$ cat config.mk
export PLATFORM = asap7
export DESIGN_NAME = ibsm
export DESIGN_NICKNAME = d
export VERILOG_FILES = /design/src/rtl/ibsm.sv
export SDC_FILE = /design/constraint.sdc
export NUM_CORES = 1
export LEC_CHECK = 0
export ABC_AREA = 1
export BUFFER_PORTS_ARGS = -buffer_cell BUFx2_ASAP7_75t_R
export CAP_MARGIN = 30
export CELL_PAD_IN_SITES_DETAIL_PLACEMENT = 0
export CELL_PAD_IN_SITES_GLOBAL_PLACEMENT = 1
export CORE_MARGIN = 1.2
export CORE_UTILIZATION = 36
export CORNER = TC
export DETAILED_ROUTE_END_ITERATION = 8
export PLACE_DENSITY = 0.78
export SLEW_MARGIN = 20
export SYNTH_ARGS = -nofsm -noshare
export SYNTH_HDL_FRONTEND = slang
export SYNTH_SLANG_ARGS = --single-unit
$ cat constraint.sdc
# times in ps, capacitances in fF
create_clock -name clk -period 318 [get_ports clk]
set_input_delay 31.8 -clock clk [delete_from_list [all_inputs] [get_ports clk]]
set_output_delay 31.8 -clock clk [all_outputs]
set_load 0.5 [all_outputs]
$ cat src/rtl/ibsm.sv
// Input-buffer state machine: requests a crossbar output for the head packet of
// one input FIFO and pops it flit by flit once the arbiter grants.
module ibsm #(
  parameter int PKTW = 9,
  parameter int PORT = 3
) (
  input  logic            clk,
  input  logic            rst,
  input  logic            ack,
  input  logic [PKTW:0]   pkto,
  input  logic [PORT:0]   reqi,
  input  logic            empty,
  output logic            re,
  output logic [PORT:0]   req
);

  typedef enum logic [1:0] {
    IDLE = 2'b00,
    REQ  = 2'b01,
    SEND = 2'b10
  } state_t;

  localparam logic [1:0] TYPE_HEAD = 2'b10;
  localparam logic [1:0] TYPE_BODY = 2'b01;
  localparam logic [1:0] TYPE_TAIL = 2'b11;

  state_t      state;
  state_t      state_next;
  logic [PORT:0] req_next;
  logic        re_raw;
  logic [1:0]  flit_type;

  assign flit_type = pkto[PKTW:PKTW-1];

  always_ff @(posedge clk or negedge rst) begin
    if (!rst) begin
      state <= IDLE;
      req   <= '0;
    end else begin
      state <= state_next;
      req   <= req_next;
    end
  end

  // Only a tail ends SEND; a header seen mid-packet is forwarded like any flit.
  always_comb begin
    state_next = state;
    req_next   = req;
    re_raw     = 1'b0;
    case (state)
      IDLE: begin
        req_next = '0;
        if (!empty) begin
          if (flit_type == TYPE_HEAD) begin
            req_next   = reqi;
            state_next = REQ;
          end else if (flit_type == TYPE_BODY || flit_type == TYPE_TAIL) begin
            re_raw = 1'b1;
          end
        end
      end
      REQ: begin
        if (ack) state_next = SEND;
      end
      SEND: begin
        re_raw = ack & ~empty;
        if (re_raw && flit_type == TYPE_TAIL) begin
          state_next = IDLE;
          req_next   = '0;
        end
      end
      default: begin
        state_next = IDLE;
        req_next   = '0;
      end
    endcase
  end

  // The pop strobe must stay low for the whole time reset is held.
  assign re = re_raw & rst;

endmodule

==> results.toml <==
[floorplan]
core-area_um2 = 15.3
die_x_um = 6.54
die_y_um = 6.54
start_util_pct = 40.4
ios = 23
rows = 14
die_area_um2 = 42.8

[synthesis]
synth_area_per_cell_um2 = 0.134
syn-cell-area_um2 = 6.18
synth_cells = 46
yosys_warnings = 1
ys_ff_latch = 6
ys_seq_area_share_pct = 36.8
ys_types = 18

[worst_setup_path]
cpPeakStageDelay_ps = 82
start_kind = "flip-flop"
path_cells = "NAND2x2 -> NOR2x1 -> OA21x2 -> BUFx2"
critPathKind = "reg2out"
critPathBufInv = 1
critPathMaxFanout = 5
crit_path_end_kind = "output port"
required_ps = 286
path_delay_family = "flip-flops"
r2r_setup_slack_ps = 131
cp_slowest_cell = "DFFASRHQNx1"
crit_arrival_ps = 203

[global_route]
grt_usage_pct = 3.35
grt_remaining_overflow = 0
grt_pass1_wl_um = 170
grt_max_degree = 8
grt_pass1_vias = 447

[placement]
dp.cells = 92
finalWeightedCongestion = 0.475
post-dp-hpwl_um = 85.4
numPortBuffers = 14

[timing]
period_share_pct = 73.9
maxSlewHeadroom_pct = 79.7
tightest_slew_ps = 64.8
fmax_mhz = 4250
setup_violations = 0
finClkSkew_ps = 1.54
drv_slew = 0
setup_tns_ps = 0
finalHoldViolations = 0
rsz0062_at_grt = "no"
post-route-min-period_ps = 235

[clocking]
clock-sinks = 6
clockBufferDepth = 2
cts-root-buf = "BUFx2"
cts_buffers = 3
clk_pin_slew_ps = 12
cts_tree = "built"
cts_resized = 0
cts_max_level = 1
clk_latency_ps = 36

[drt]
wl_per_cell_um = 1.04
wl_m4_um = 11
vias = 457
m2Wirelength_um = 30
vias_per_cell = 4.76
ant_nets = 0
firstDrtPassIters = 1
routed_wl_um = 100
wl_m3_um = 44
drc = 0
drt_iter0_drc = 0

[finish]
final_common_cell = "BUFx2"
final_cell_mix = "18 x BUFx2, 8 x INVx1, 6 x DFFASRHQNx1, 6 x TIEHIx1"
syn_to_final_growth_pct = 35.6
final_layout_size_suffix_gt1_share_pct = 45.6
diodes = 0
final_cells = 96
num-fill-cells = 90
fin_nets = 88

[power]
vdd_drop_max_v = 0.00247
power.density_nw_per_um2 = 10200
p_leak_nw = 5.78

[job]
max_cap_viol_count = 0

[run_status]
status = "finished, final reports clean"

[hold_path]
hold_class = "in2async"
flip-flops by register name, summed over array words and instances (netlist names):
name / count
req: 4
state: 2
synthesized netlist by cell type:
master,number,area (um2)
AND3x1,3,0.262
AOI21x1,2,0.233
NOR2x2,1,0.146
AND2x4,1,0.146
NAND2x1,2,0.175
AND2x2,3,0.262
NAND2x2,4,0.583
BUFx6f,1,0.146
INVx1,8,0.350
OA21x2,1,0.102
INVx2,1,0.0583
NAND3x1,3,0.481
OAI21x1,4,0.467
AO21x2,1,0.102
INVx4,1,0.0875
NOR2x1,3,0.262
DFFASRHQNx1,6,2.27
TIEHIx1,1,0.0437
power by group:
part,internal [W],leakage (nW),switching [W],total (W)
registers,0.0000217,0.895,0.00000565,0.0000274
logic,0.0000159,4.68,0.0000249,0.0000408
clock network,0.00000954,0.205,0.00000755,0.0000171
path summary, 6_finish.rpt:
kind / end / from / cells after the start
worst min register to register: req[2]$_DFFE_PN0P_ / req[2]$_DFFE_PN0P_ / 1
min in group clk: req[0]$_DFFE_PN0P_ / reqi[0] / 3
worst max-delay path: re / state[0]$_DFFE_PN0P_ / 4
max in group asynchronous: state[0]$_DFFE_PN0P_ / rst / 2
worst min-delay path: req[0]$_DFFE_PN0P_ / rst / 2
worst max register to register: req[1]$_DFFE_PN0P_ / state[1]$_DFFE_PN0P_ / 5
area by class of cell:
cell class / instances / area [um2] / share of cell area, %
repair buffers: 15 / 1.09 / 13.0
flip-flops and latches: 6 / 2.27 / 27.1
well taps: 28 / 0.816 / 9.74
multi-input cells: 28 / 3.22 / 38.4
clock buffers: 3 / 0.219 / 2.61
inverters: 10 / 0.496 / 5.91
tie cells: 6 / 0.262 / 3.13
cell families after synthesis:
kind of cell / Yosys count / share of synthesized area [%]
other: 1 / 0.708
AOI/OAI and AO/OA: 8 / 14.6
DFF: 6 / 36.8
and+or+nand+nor: 20 / 37.5
buffers and inverters: 11 / 10.4
layer usage:
metal  GRT usage, %  up-vias  part of all wire (%)
M1                -      178                     -
M2             5.84      237                    30
M3             5.43       29                    44
M4             2.40       13                    11
M5             3.18        0                    13
M6                0        0                     0
M7                0        -                     0
what timing repair did:
item / CTS / global route
endpoints found under the hold margin: 6 / 0
hold buffers: 1 / 0
endpoints found under the setup margin: 0 / 0
setup buffers: 0 / 0
metrics by stage:
| step | total power, W | instance area [um2] | hold WS, ps | worst slack [ps] | utilization (%) |
|---|---|---|---|---|---|
| 2_1_floorplan | 0.0000609 | 6.40 | 10.6 | 143 | - |
| 3_3_place_gp | 0.0000688 | 8.09 | 30.5 | 121 | 52.9 |
| 3_5_place_dp | 0.0000686 | 8.09 | 30.3 | 122 | 52.9 |
| 4_1_cts | 0.0000857 | 8.38 | 6.77 | 81.7 | 54.8 |
| 5_1_grt | 0.0000895 | 8.38 | 7.09 | 74.2 | 54.8 |
| 6_report | 0.0000852 | 8.38 | 6.48 | 83.0 | 54.8 |
Note: power is estimated with default switching activity, not from simulation.
